<file path="config.mk">
export PLATFORM = ihp-sg13g2
export DESIGN_NAME = buffet_fill_ctrl
export DESIGN_NICKNAME = d
export VERILOG_FILES = /design/src/rtl/buffet_fill_ctrl.sv
export SDC_FILE = /design/constraint.sdc
export NUM_CORES = 1
export LEC_CHECK = 0
export BUFFER_PORTS_ARGS = -buffer_cell sg13g2_buf_2
export CORE_UTILIZATION = 30
export DETAILED_ROUTE_END_ITERATION = 12
export GPL_TIMING_DRIVEN = 1
export PLACE_DENSITY = 0.64
export SLEW_MARGIN = 20
export SYNTH_ARGS = -nofsm -noshare
export SYNTH_HDL_FRONTEND = slang
export SYNTH_SLANG_ARGS = --single-unit
</file>
<file path="constraint.sdc">
create_clock -name clk -period 1.5 [get_ports clk]
set_input_delay 0.15 -clock clk [delete_from_list [all_inputs] [get_ports clk]]
set_output_delay 0.15 -clock clk [all_outputs]
set_load 0.05 [all_outputs]
</file>
<file path="src/rtl/buffet_fill_ctrl.sv">
// rtl/buffet_fill_ctrl.sv - buffet fill engine: credit-gated word reads forwarded in order to push_data
module buffet_fill_ctrl #(
    parameter int DATA_WIDTH  = 32,
    parameter int IDX_WIDTH   = 4,
    parameter int SIZE        = 8,
    parameter int ADDR_WIDTH  = 32,
    parameter int LEN_WIDTH   = 16,
    parameter int ADDR_STRIDE = 1
) (
    input  logic                  clk,
    input  logic                  nreset_i,
    input  logic [ADDR_WIDTH-1:0] cmd_base_addr,
    input  logic [LEN_WIDTH-1:0]  cmd_len,
    input  logic                  cmd_valid,
    output logic                  cmd_ready,
    output logic [ADDR_WIDTH-1:0] mem_req_addr,
    output logic                  mem_req_valid,
    input  logic                  mem_req_ready,
    input  logic [DATA_WIDTH-1:0] mem_resp_data,
    input  logic                  mem_resp_valid,
    output logic                  mem_resp_ready,
    output logic [DATA_WIDTH-1:0] push_data,
    output logic                  push_data_valid,
    input  logic                  push_data_ready,
    input  logic [IDX_WIDTH-1:0]  credit_in,
    input  logic                  credit_valid,
    output logic                  credit_ready,
    output logic                  busy,
    output logic                  done,
    output logic                  err
);
    localparam int CW = IDX_WIDTH + 1;
    localparam int SW = CW + 1;

    typedef enum logic [1:0] {S_IDLE, S_ISSUE, S_DRAIN} state_t;

    state_t                state_q, state_d;
    logic [CW-1:0]         credits_q, credits_d;
    logic [CW-1:0]         outstanding_q, outstanding_d;
    logic [LEN_WIDTH-1:0]  remaining_q, remaining_d;
    logic [ADDR_WIDTH-1:0] addr_q, addr_d;
    logic                  err_q, err_d;
    logic                  done_q, done_d;

    logic                  req_hs;
    logic                  push_hs;
    logic [SW-1:0]         credit_sum;

    assign mem_resp_ready  = push_data_ready;
    assign push_data       = mem_resp_data;
    assign push_data_valid = mem_resp_valid;
    assign credit_ready    = nreset_i;
    assign cmd_ready       = nreset_i && (state_q == S_IDLE);
    assign mem_req_addr    = addr_q;
    // Valid depends only on registers so it cannot drop while waiting for ready.
    assign mem_req_valid   = (state_q == S_ISSUE) && (credits_q != '0);
    assign req_hs          = mem_req_valid && mem_req_ready;
    assign push_hs         = mem_resp_valid && push_data_ready;
    assign done            = done_q;
    assign err             = err_q;

    always_comb begin
        err_d         = err_q;
        credits_d     = credits_q;
        outstanding_d = outstanding_q;
        credit_sum    = {1'b0, credits_q}
                      + (credit_valid ? SW'(credit_in) : '0)
                      - (req_hs ? SW'(1) : '0);
        if (credit_sum > SW'(SIZE)) begin
            err_d     = 1'b1;
            credits_d = CW'(SIZE);
        end else begin
            credits_d = credit_sum[CW-1:0];
        end
        if (push_hs && outstanding_q == '0) begin
            err_d = 1'b1;
        end
        case ({req_hs, push_hs})
            2'b10:   outstanding_d = outstanding_q + CW'(1);
            2'b01:   outstanding_d = (outstanding_q == '0) ? '0 : outstanding_q - CW'(1);
            default: outstanding_d = outstanding_q;
        endcase
    end

    always_comb begin
        state_d     = state_q;
        addr_d      = addr_q;
        remaining_d = remaining_q;
        done_d      = 1'b0;
        busy        = 1'b0;
        case (state_q)
            S_IDLE: begin
                if (cmd_valid && cmd_ready) begin
                    addr_d      = cmd_base_addr;
                    remaining_d = cmd_len;
                    if (cmd_len == '0) begin
                        done_d = 1'b1;
                    end else begin
                        state_d = S_ISSUE;
                    end
                end
            end
            S_ISSUE: begin
                busy = 1'b1;
                if (req_hs) begin
                    addr_d      = addr_q + ADDR_WIDTH'(ADDR_STRIDE);
                    remaining_d = remaining_q - LEN_WIDTH'(1);
                    if (remaining_q == LEN_WIDTH'(1)) begin
                        state_d = S_DRAIN;
                    end
                end
            end
            S_DRAIN: begin
                busy = 1'b1;
                if (outstanding_q == '0 || (outstanding_q == CW'(1) && push_hs)) begin
                    done_d  = 1'b1;
                    state_d = S_IDLE;
                end
            end
            default: state_d = S_IDLE;
        endcase
    end

    always_ff @(posedge clk or negedge nreset_i) begin
        if (!nreset_i) begin
            state_q       <= S_IDLE;
            credits_q     <= CW'(SIZE);
            outstanding_q <= '0;
            remaining_q   <= '0;
            addr_q        <= '0;
            err_q         <= 1'b0;
            done_q        <= 1'b0;
        end else begin
            state_q       <= state_d;
            credits_q     <= credits_d;
            outstanding_q <= outstanding_d;
            remaining_q   <= remaining_d;
            addr_q        <= addr_d;
            err_q         <= err_d;
            done_q        <= done_d;
        end
    end
endmodule

</file>
==> run_results.csv, run 1 <==
group,metric,value,unit
clocking,path_clk_slew,0.03,ns
clocking,root_buffer,"buf_8",
timing,hold_violations,0,
timing,layout_setup_ws,0.0672,ns
routing,routed-wl-metal3,8.80,mm
routing,num_vias,4453,
synth,syn_nets,643,
placed_design,place_congestion,0.547,
clocking,clkLatencyLatePin,0.30,ns
setup_path,arrival,1.58,ns
timing,drv_slew,0,
pwr,p_int,5.82,mW
timing,drv_fanout,1,
flow_run,drv_cap,0,
synth,ys_seq_elements,61,
synth,synthFlopType,"dfrbpq_1",
setup_path,critPathKind,"flip-flop to flip-flop",
floorplan,rows,41,
pwr,combPwrFrac,33.4,%
setup_path,cp.required,1.65,ns
grt,grt.overflow.total,0,
synth,ys_seq_area_share,39.2,%
timing,fmax,698,MHz
synth,synth.most_common_cell,"o21ai_1",
grt,grt_pass1_vias,4387,
placed_design,numPortBuffers,98,
floorplan,die_area,37800,sq um
routing,drc,0,
routing,vias_per_cell,6.52,
grt,grt_first_pass_wirelength,29.8,mm
routing,wirelength,19.5,mm
finish,fin_nets,761,
synth,synthCells,552,
floorplan,die_x,194,um
floorplan,ios,163,
clocking,ctsHoldBuffers,0,
synth,synth_area_leaders,"dfrbpq_1 (39%), o21ai_1 (8.6%), a21oi_1 (5.5%)",
synth,synth_commonest_cells,"o21ai_1 (72), dfrbpq_1 (61), buf_1 (51)",
floorplan,die_h,194,um
setup_path,critical_path.max_fanout,7,
clocking,tritoncts,"done",
routing,wl_metal2,10.2,mm
clocking,clockBufferDepth,2,
routing,routedWlPerCell,28.6,um
pwr,p_leak,1000,nW
timing,worst_pin_slew,0.378,ns
status,violations,"max-fanout violations",
floorplan,start_util,31.0,%
pwr,p_sw,3.08,mW
setup_path,startpoint_type,"flip-flop",
pwr,swShare,34.6,%
finish,n_antenna_cell,0,
timing,period_share,95.5,%
synth,synth_area,7630,sq um
routing,drtPass1Iterations,4,
placed_design,dp_hpwl,15.4,mm
synth,synth_cell_types,34,
routing,dr_wl_metal4,510,um
status,status,"finished, violations left",
clocking,cts_sinks,61,
min_path,worstHoldPathType,"primary input to flip-flop",
pwr,power_frac_seq,40.2,%
routing,drt-initial-drc-count,243,
floorplan,core_area,24600,sq um
synth,synth_area_per_cell,13.8,sq um
synth,synth_top_area_share,39.2,%
grt,antenna_found_initial,0,
synth,yosys_warnings,1,
finish,area_growth,22.4,%
floorplan,nWellTaps,0,
clocking,cts_buffers,17,
synth,synth.largest_area_cell,"dfrbpq_1",
pwr,power_frac_clock,26.5,%
timing,setup_violations,0,
timing,timing.final.crit_period,1.43,ns
timing,slew_headroom,84.9,%
grt,track_usage,6.83,%
setup_path,endpoint_kind,"flip-flop",
pwr,max-vdd-ir-drop,15.2,mV
finish,drive_above_1_share,22.7,%
grt,grt_max_degree,17,
routing,ant_nets,0,
timing,fin_hold_ws,0.0348,ns
timing,finalClockSkew,0.00518,ns
placed_design,place_ws,-0.0185,ns
pwr,p_per_area,954,nW/um^2
clocking,cts_htree_levels,4,
[power groups by stage]
stage	Clock [mW]	Sequential [mW]	Combinational, mW
finish	2.36	3.58	2.97
floorplan	0	4.02	1.66
global route	2.47	3.65	3.22
CTS	2.39	3.57	2.95
detailed placement	0	3.59	2.92
global placement	0	3.55	2.86
[placed cells by master, fill, tap and decap left out, drive strengths merged]
| cell type | n |
|---|---|
| nor2b | 6 |
| o21ai | 72 |
| a21oi | 47 |
| nand2b | 11 |
| nand2 | 41 |
| nor2 | 36 |
| buf | 205 |
| xor2 | 1 |
| a21o | 10 |
| a22oi | 26 |
| or3 | 3 |
| nand4 | 9 |
| inv | 35 |
| a221oi | 15 |
| dfrbpq | 61 |
| nor4 | 14 |
| xnor2 | 5 |
| and2 | 10 |
| and3 | 8 |
| or4 | 2 |
| nand3b | 2 |
| nand3 | 20 |
| or2 | 10 |
| and4 | 2 |
| mux2 | 4 |
| nor3 | 28 |
[critical path, cell delays in order, from the launching register on]
cell	delay [ns]
dfrbpq_1	0.22
and3_1	0.18
nand3_1	0.19
or4_1	0.31
buf_1	0.11
nor3_1	0.12
nor3_1	0.07
a221oi_1	0.09
[final timing paths]
kind | start | to | slack, ns | depth (start not counted)
max in group asynchronous | nreset_i | mem_req_addr[3] | 0.54 | 5
worst max-delay path | mem_req_addr[13] | mem_req_addr[25] | 0.07 | 7
worst min register to register | mem_req_addr[15] | mem_req_addr[15] | 0.30 | 2
worst min-delay path | cmd_len[0] | remaining_q[0] | 0.03 | 3
worst max register to register | mem_req_addr[13] | mem_req_addr[25] | 0.07 | 7
min in group asynchronous | nreset_i | remaining_q[13] | 0.21 | 2
[per-stage QoR]
stage               TNS, ns  total power, mW  cells  instance area, sq um  utilization (%)
global route        -0.0195             9.35    683                  9340             37.9
CTS                       0             8.91    680                  9280             37.7
finish                    0             8.91    683                  9340             37.9
global placement          0             6.42    647                  8410             34.2
floorplan                 0             5.68    552                  7640                -
detailed placement  -0.0623             6.51    647                  8410             34.2
[flip-flops by register name, summed over array words and instances, names as in the netlist]
register and count:
state_q 2, credits_q 4, remaining_q 16, err 1
outstanding_q 5, done 1, mem_req_addr 32
[cell families after synthesis]
| family | after synthesis | share of synthesized area [%] |
|---|---|---|
| muxes | 4 | 0.951 |
| xor gates and xnor gates | 6 | 1.14 |
| AOI/OAI and AO/OA | 170 | 22.4 |
| DFF | 61 | 39.2 |
| and+or+nand+nor | 202 | 24.8 |
| buffers and inverters | 109 | 11.5 |
[per-layer routing]
metal / global-route usage [%] / share of wire, %
Metal2: 16.7 / 52
Metal3: 11.0 / 45
Metal4: 0.209 / 2.6
Metal5: 0 / 0
[cell type report]
class | instances | area [sq um]
Clock buffer | 29 | 836
Fill cell | 1614 | 15300
Clock inverter | 3 | 16.3
Inverter | 32 | 176
Sequential cell | 61 | 3000
Timing Repair Buffer | 176 | 1520
Multi-Input combinational cell | 382 | 3790
[what timing repair did]
| action | CTS | global route |
|---|---|---|
| setup buffers | 1 | 3 |
| pin swaps | 1 | 2 |
| gates resized for setup | 0 | 10 |
| endpoints found under the setup margin | 7 | 20 |
Note: power is estimated with default switching activity, not from simulation.
==> inputs of run 2 (changes only) <==
CTS_BUF_LIST = sg13g2_buf_8 sg13g2_buf_16   (was not set)
==> run_results.csv, run 2 (synthesis gave the netlist of run 1 again) <==
group,metric,value,unit
status,status,"finished, violations left",
status,violations,"max-fanout violations",
setup_path,crit_slowest_cell,"or4_1",
setup_path,cp_num_buf_inv,1,
min_path,hp-start,"cmd_len[0]",
pwr,power_frac_clock,26.0,%
floorplan,die_area,37800,sq um
grt,track_usage,6.83,%
placed_design,post-place-cells,647,
pwr,p_int,5.76,mW
clocking,clkLatencyLatePin,0.30,ns
setup_path,cpMostUsedCell,"nor3_1",
placed_design,dp_hpwl,15.4,mm
setup_path,crit_start,"mem_req_addr[13]",
placed_design,numPortBuffers,98,
clocking,cts_sinks,61,
flow_run,drv_cap,0,
timing,hold_violations,0,
routing,drt-initial-drc-count,250,
setup_path,endpoint_kind,"flip-flop",
timing,finalClockSkew,0.00389,ns
setup_path,critPathKind,"flip-flop to flip-flop",
grt,grt_first_pass_wirelength,29.8,mm
setup_path,arrival,1.59,ns
routing,drc,0,
clocking,tritoncts,"done",
finish,n_antenna_cell,0,
grt,grt-busiest-layer,"Metal2",
timing,drv_fanout,1,
routing,drtPass1Iterations,4,
finish,fin_area,9320,sq um
routing,num_vias,4413,
finish,final_cell_mix,"buf_2 (109), o21ai_1 (72), buf_1 (63), dfrbpq_1 (55)",
placed_design,place_congestion,0.547,
setup_path,critical_path.max_fanout,7,
clocking,cts_htree_levels,4,
placed_design,place_area,8410,sq um
floorplan,rows,41,
timing,setup_violations,0,
setup_path,startpoint_type,"flip-flop",
clocking,path_clk_slew,0.03,ns
pwr,p_per_area,950,nW/um^2
finish,ff_latch_area,3000,sq um
setup_path,cpPeakStageDelay,0.31,ns
pwr,p_sw,3.10,mW
routing,wirelength,19.6,mm
finish,drive_above_1_share,22.7,%
setup_path,crit_family,"simple AND/OR/NAND/NOR gates",
floorplan,ios,163,
grt,grt_max_degree,17,
floorplan,core_area,24600,sq um
finish,largest_reg_flops,32,
timing,fmax,697,MHz
pwr,p_leak,1000,nW
pwr,max-vdd-ir-drop,15.2,mV
setup_path,path_cells,"and3_1, nand3_1, or4_1, buf_1, nor3_1, nor3_1, a221oi_1",
finish,layout_commonest_cell,"buf_2",
floorplan,start_util,31.0,%
routing,routedWlPerCell,28.6,um
grt,antenna_found_initial,0,
pwr,power_frac_seq,40.4,%
floorplan,nWellTaps,0,
finish,fillers,1623,
timing,slew_headroom,85.0,%
min_path,worstHoldPathType,"primary input to flip-flop",
timing,drv_slew,0,
timing,worst_pin_slew,0.376,ns
grt,gr-usage-metal4,0.209,%
setup_path,cp.required,1.65,ns
grt,grt_pass1_vias,4387,
finish,area_growth,22.1,%
routing,vias_per_cell,6.46,
finish,fin_nets,761,
floorplan,die_h,194,um
routing,ant_nets,0,
floorplan,die_x,194,um
timing,period_share,95.7,%
finish,multi_input_area,3790,sq um
clocking,root_buffer,"buf_8",
clocking,clockBufferDepth,2,
clocking,cts_buffers,17,
setup_path,timing.rr.start,"mem_req_addr[13]",
finish,fin_cells,683,
setup_path,ff2ff_setup_slack,0.07,ns
grt,grt_use_metal3,11.0,%
pwr,swShare,35.0,%
grt,use_metal2,16.7,%
grt,grt.overflow.total,0,
pwr,combPwrFrac,33.6,%
timing,timing.final.crit_period,1.43,ns
## run 2: changes by cell type in the layout (fill, tap and decap cells not counted), sizes merged
cell,delta
buf,-12
inv,+12
## run 2: worst paths after layout
kind / depth (start not counted) / end
worst min register to register: 2 / mem_req_addr[15]
worst max-delay path: 7 / mem_req_addr[25]
worst min-delay path: 3 / remaining_q[0]
max in group asynchronous: 5 / mem_req_addr[3]
min in group asynchronous: 2 / remaining_q[13]
worst max register to register: 7 / mem_req_addr[25]
## run 2: power by group through the flow
stage               clock network (mW)  registers (mW)  logic [mW]
finish                            2.30            3.58        2.97
global route                      2.41            3.65        3.22
CTS                               2.33            3.57        2.95
detailed placement                   0            3.59        2.92
global placement                     0            3.55        2.86
floorplan                            0            4.02        1.66
## run 2: per-stage QoR
stage | util [%] | hold slack, ns | setup TNS, ns | worst slack [ns] | power [mW]
after CTS | 37.6 | 0.0169 | 0 | 0.0146 | 8.86
after global placement | 34.2 | 0.280 | 0 | 0.0635 | 6.42
after global routing | 37.8 | 0.0126 | -0.0193 | -0.0193 | 9.29
after floorplan | - | 0.247 | 0 | 0.0126 | 5.68
after detailed placement | 34.2 | 0.289 | -0.0623 | -0.0185 | 6.51
final | 37.8 | 0.0340 | 0 | 0.0651 | 8.86
## run 2: layer usage
layer,vias up,wire length (um)
Metal1,2218,-
Metal2,2088,10300
Metal3,107,8800
Metal4,0,415
Metal5,-,0
## run 2: cell type report
type | count | area share (%)
Multi-Input combinational cell | 382 | 40.7
Sequential cell | 61 | 32.2
Timing Repair Buffer | 176 | 16.3
Clock buffer | 17 | 8.04
Inverter | 32 | 1.89
Clock inverter | 15 | 0.876
## run 2: worst register-to-register path, stage delays in order, from the launching register on
cell and delay [ns]:
dfrbpq_1 0.22, and3_1 0.18, nand3_1 0.19, or4_1 0.31
buf_1 0.12, nor3_1 0.12, nor3_1 0.07, a221oi_1 0.09
## run 2: repair_timing
| action | 4_1_cts | 5_1_grt |
|---|---|---|
| pin swaps | 1 | 2 |
| hold buffers | 0 | 0 |
| cloned | 0 | 0 |
| gates resized for setup | 0 | 10 |
| setup endpoints to repair | 7 | 20 |
| setup buffers | 1 | 3 |
==> inputs of run 3 (changes only) <==
CTS_BUF_LIST = sg13g2_buf_2   (was sg13g2_buf_8 sg13g2_buf_16)
==> run_results.csv, run 3 (synthesis gave the netlist of run 1 again) <==
group,metric,value,unit
floorplan,nWellTaps,0,
status,violations,"max-fanout violations",
setup_path,path_cells,"nand3_1, or4_1, or4_1, buf_1, nor3_1, nor3_1, a221oi_1",
routing,dr_wl_metal4,650,um
placed_design,dp_hpwl,15.4,mm
floorplan,rows,41,
clocking,tritoncts,"done",
pwr,max-vdd-ir-drop,8.63,mV
setup_path,cpPeakStageDelay,0.33,ns
setup_path,cp_num_buf_inv,1,
grt,grt_first_pass_wirelength,29.6,mm
setup_path,crit_slowest_cell,"or4_1",
timing,drv_fanout,1,
placed_design,numPortBuffers,98,
clocking,cts_sinks,61,
routing,drc,0,
routing,routedWlPerCell,27.5,um
routing,routed-wl-metal3,8.90,mm
pwr,p_leak,1000,nW
min_path,hp-start,"cmd_len[8]",
routing,wirelength,19.6,mm
timing,drv_slew,0,
placed_design,place_congestion,0.547,
finish,fin_nets,792,
min_path,whs_path_depth,3,
setup_path,endpoint_kind,"flip-flop",
clocking,path_clk_slew,0.06,ns
routing,drt-initial-drc-count,301,
finish,final_util,37.6,%
status,status,"finished, violations left",
routing,wl_metal2,10.0,mm
timing,setup_violations,0,
timing,timing.final.crit_period,1.43,ns
grt,grt.overflow.total,0,
clocking,clockBufferDepth,2,
clocking,clkLatencyLatePin,0.33,ns
finish,largest_reg_flops,32,
routing,vias_per_cell,6.40,
grt,grt_max_degree,17,
timing,finalClockSkew,0.0149,ns
setup_path,crit_start,"mem_req_addr[0]",
floorplan,die_h,194,um
floorplan,core_area,24600,sq um
routing,drtPass1Iterations,4,
setup_path,crit_family,"simple AND/OR/NAND/NOR gates",
routing,num_vias,4571,
pwr,p_per_area,797,nW/um^2
finish,n_antenna_cell,0,
min_path,worstHoldPathType,"primary input to flip-flop",
setup_path,critPathKind,"flip-flop to flip-flop",
setup_path,cp.required,1.69,ns
floorplan,start_util,31.0,%
setup_path,reg2regPathDepth,7,
finish,area_growth,21.5,%
timing,finalSetupTns,0,ns
timing,rsz0062_at_grt,"true",
timing,period_share,95.5,%
finish,drive_above_1_share,23.5,%
clocking,cts_buffers,17,
setup_path,critical_path.max_fanout,7,
flow_run,drv_cap,0,
timing,hold_violations,0,
timing,fmax,698,MHz
grt,antenna_found_initial,0,
floorplan,ios,163,
timing,worst_pin_slew,0.378,ns
clocking,cts_htree_levels,4,
finish,final_cell_mix,"buf_2 (139), o21ai_1 (72), buf_1 (63), dfrbpq_1 (55), a21oi_1 (46)",
grt,track_usage,6.72,%
floorplan,die_x,194,um
finish,layout_commonest_cell,"buf_2",
timing,slew_headroom,84.9,%
floorplan,die_area,37800,sq um
routing,ant_nets,0,
setup_path,startpoint_type,"flip-flop",
grt,grt_pass1_vias,4468,
setup_path,arrival,1.62,ns
clocking,root_buffer,"buf_2",
setup_path,crit_cells,7,
setup_path,timing.rr.start,"mem_req_addr[0]",
## run 3: repair_timing
action | 4_1_cts | 5_1_grt
hold buffers | 18 | 12
gates resized for setup | 0 | 11
pin swaps | 1 | 3
hold endpoints to repair | 18 | 12
endpoints found under the setup margin | 9 | 31
setup buffers | 1 | 4
## run 3: layout make-up
type,instances,area [sq um]
clock buffer,29,263
clock inverter,3,16.3
fill,1625,15400
inverter,32,176
multi-input combinational,382,3790
sequential,61,3000
timing repair buffer,207,2020
## run 3: per-stage QoR
step	hold slack (ns)	setup slack [ns]	total power [mW]	instance area (sq um)	cells
3_3_place_gp	0.280	0.0635	6.42	8410	647
3_5_place_dp	0.289	-0.0185	6.51	8410	647
4_1_cts	0.000755	0.0134	7.36	9000	698
5_1_grt	-0.00179	-0.0292	7.80	9270	714
2_1_floorplan	0.247	0.0126	5.68	7640	552
6_report	0.0393	0.0682	7.39	9270	714
## run 3: power by group
group          internal, mW  switching (mW)
Clock                 0.377           0.435
Sequential             3.09           0.474
Combinational          1.07            1.95
Total                  4.53            2.86
## run 3: final timing paths
| path | endpoint | slack (ns) |
|---|---|---|
| worst max register to register | mem_req_addr[25] | 0.07 |
| min in group asynchronous | remaining_q[13] | 0.19 |
| worst min-delay path | remaining_q[8] | 0.04 |
| worst max-delay path | mem_req_addr[25] | 0.07 |
| worst min register to register | mem_req_addr[15] | 0.31 |
| max in group asynchronous | mem_req_addr[3] | 0.58 |
## run 3: routing by layer
metal	global-route usage, %	up-vias	share of wire (%)
Metal5	0	-	0.12
Metal3	10.9	140	45
Metal1	-	2272	-
Metal4	0.232	4	3.3
Metal2	16.3	2155	51
## run 3: tightest hold or removal path, cell delays in order
cell	delay, ns
buf_2	0.06
nand3_1	0.04
nand3_1	0.08
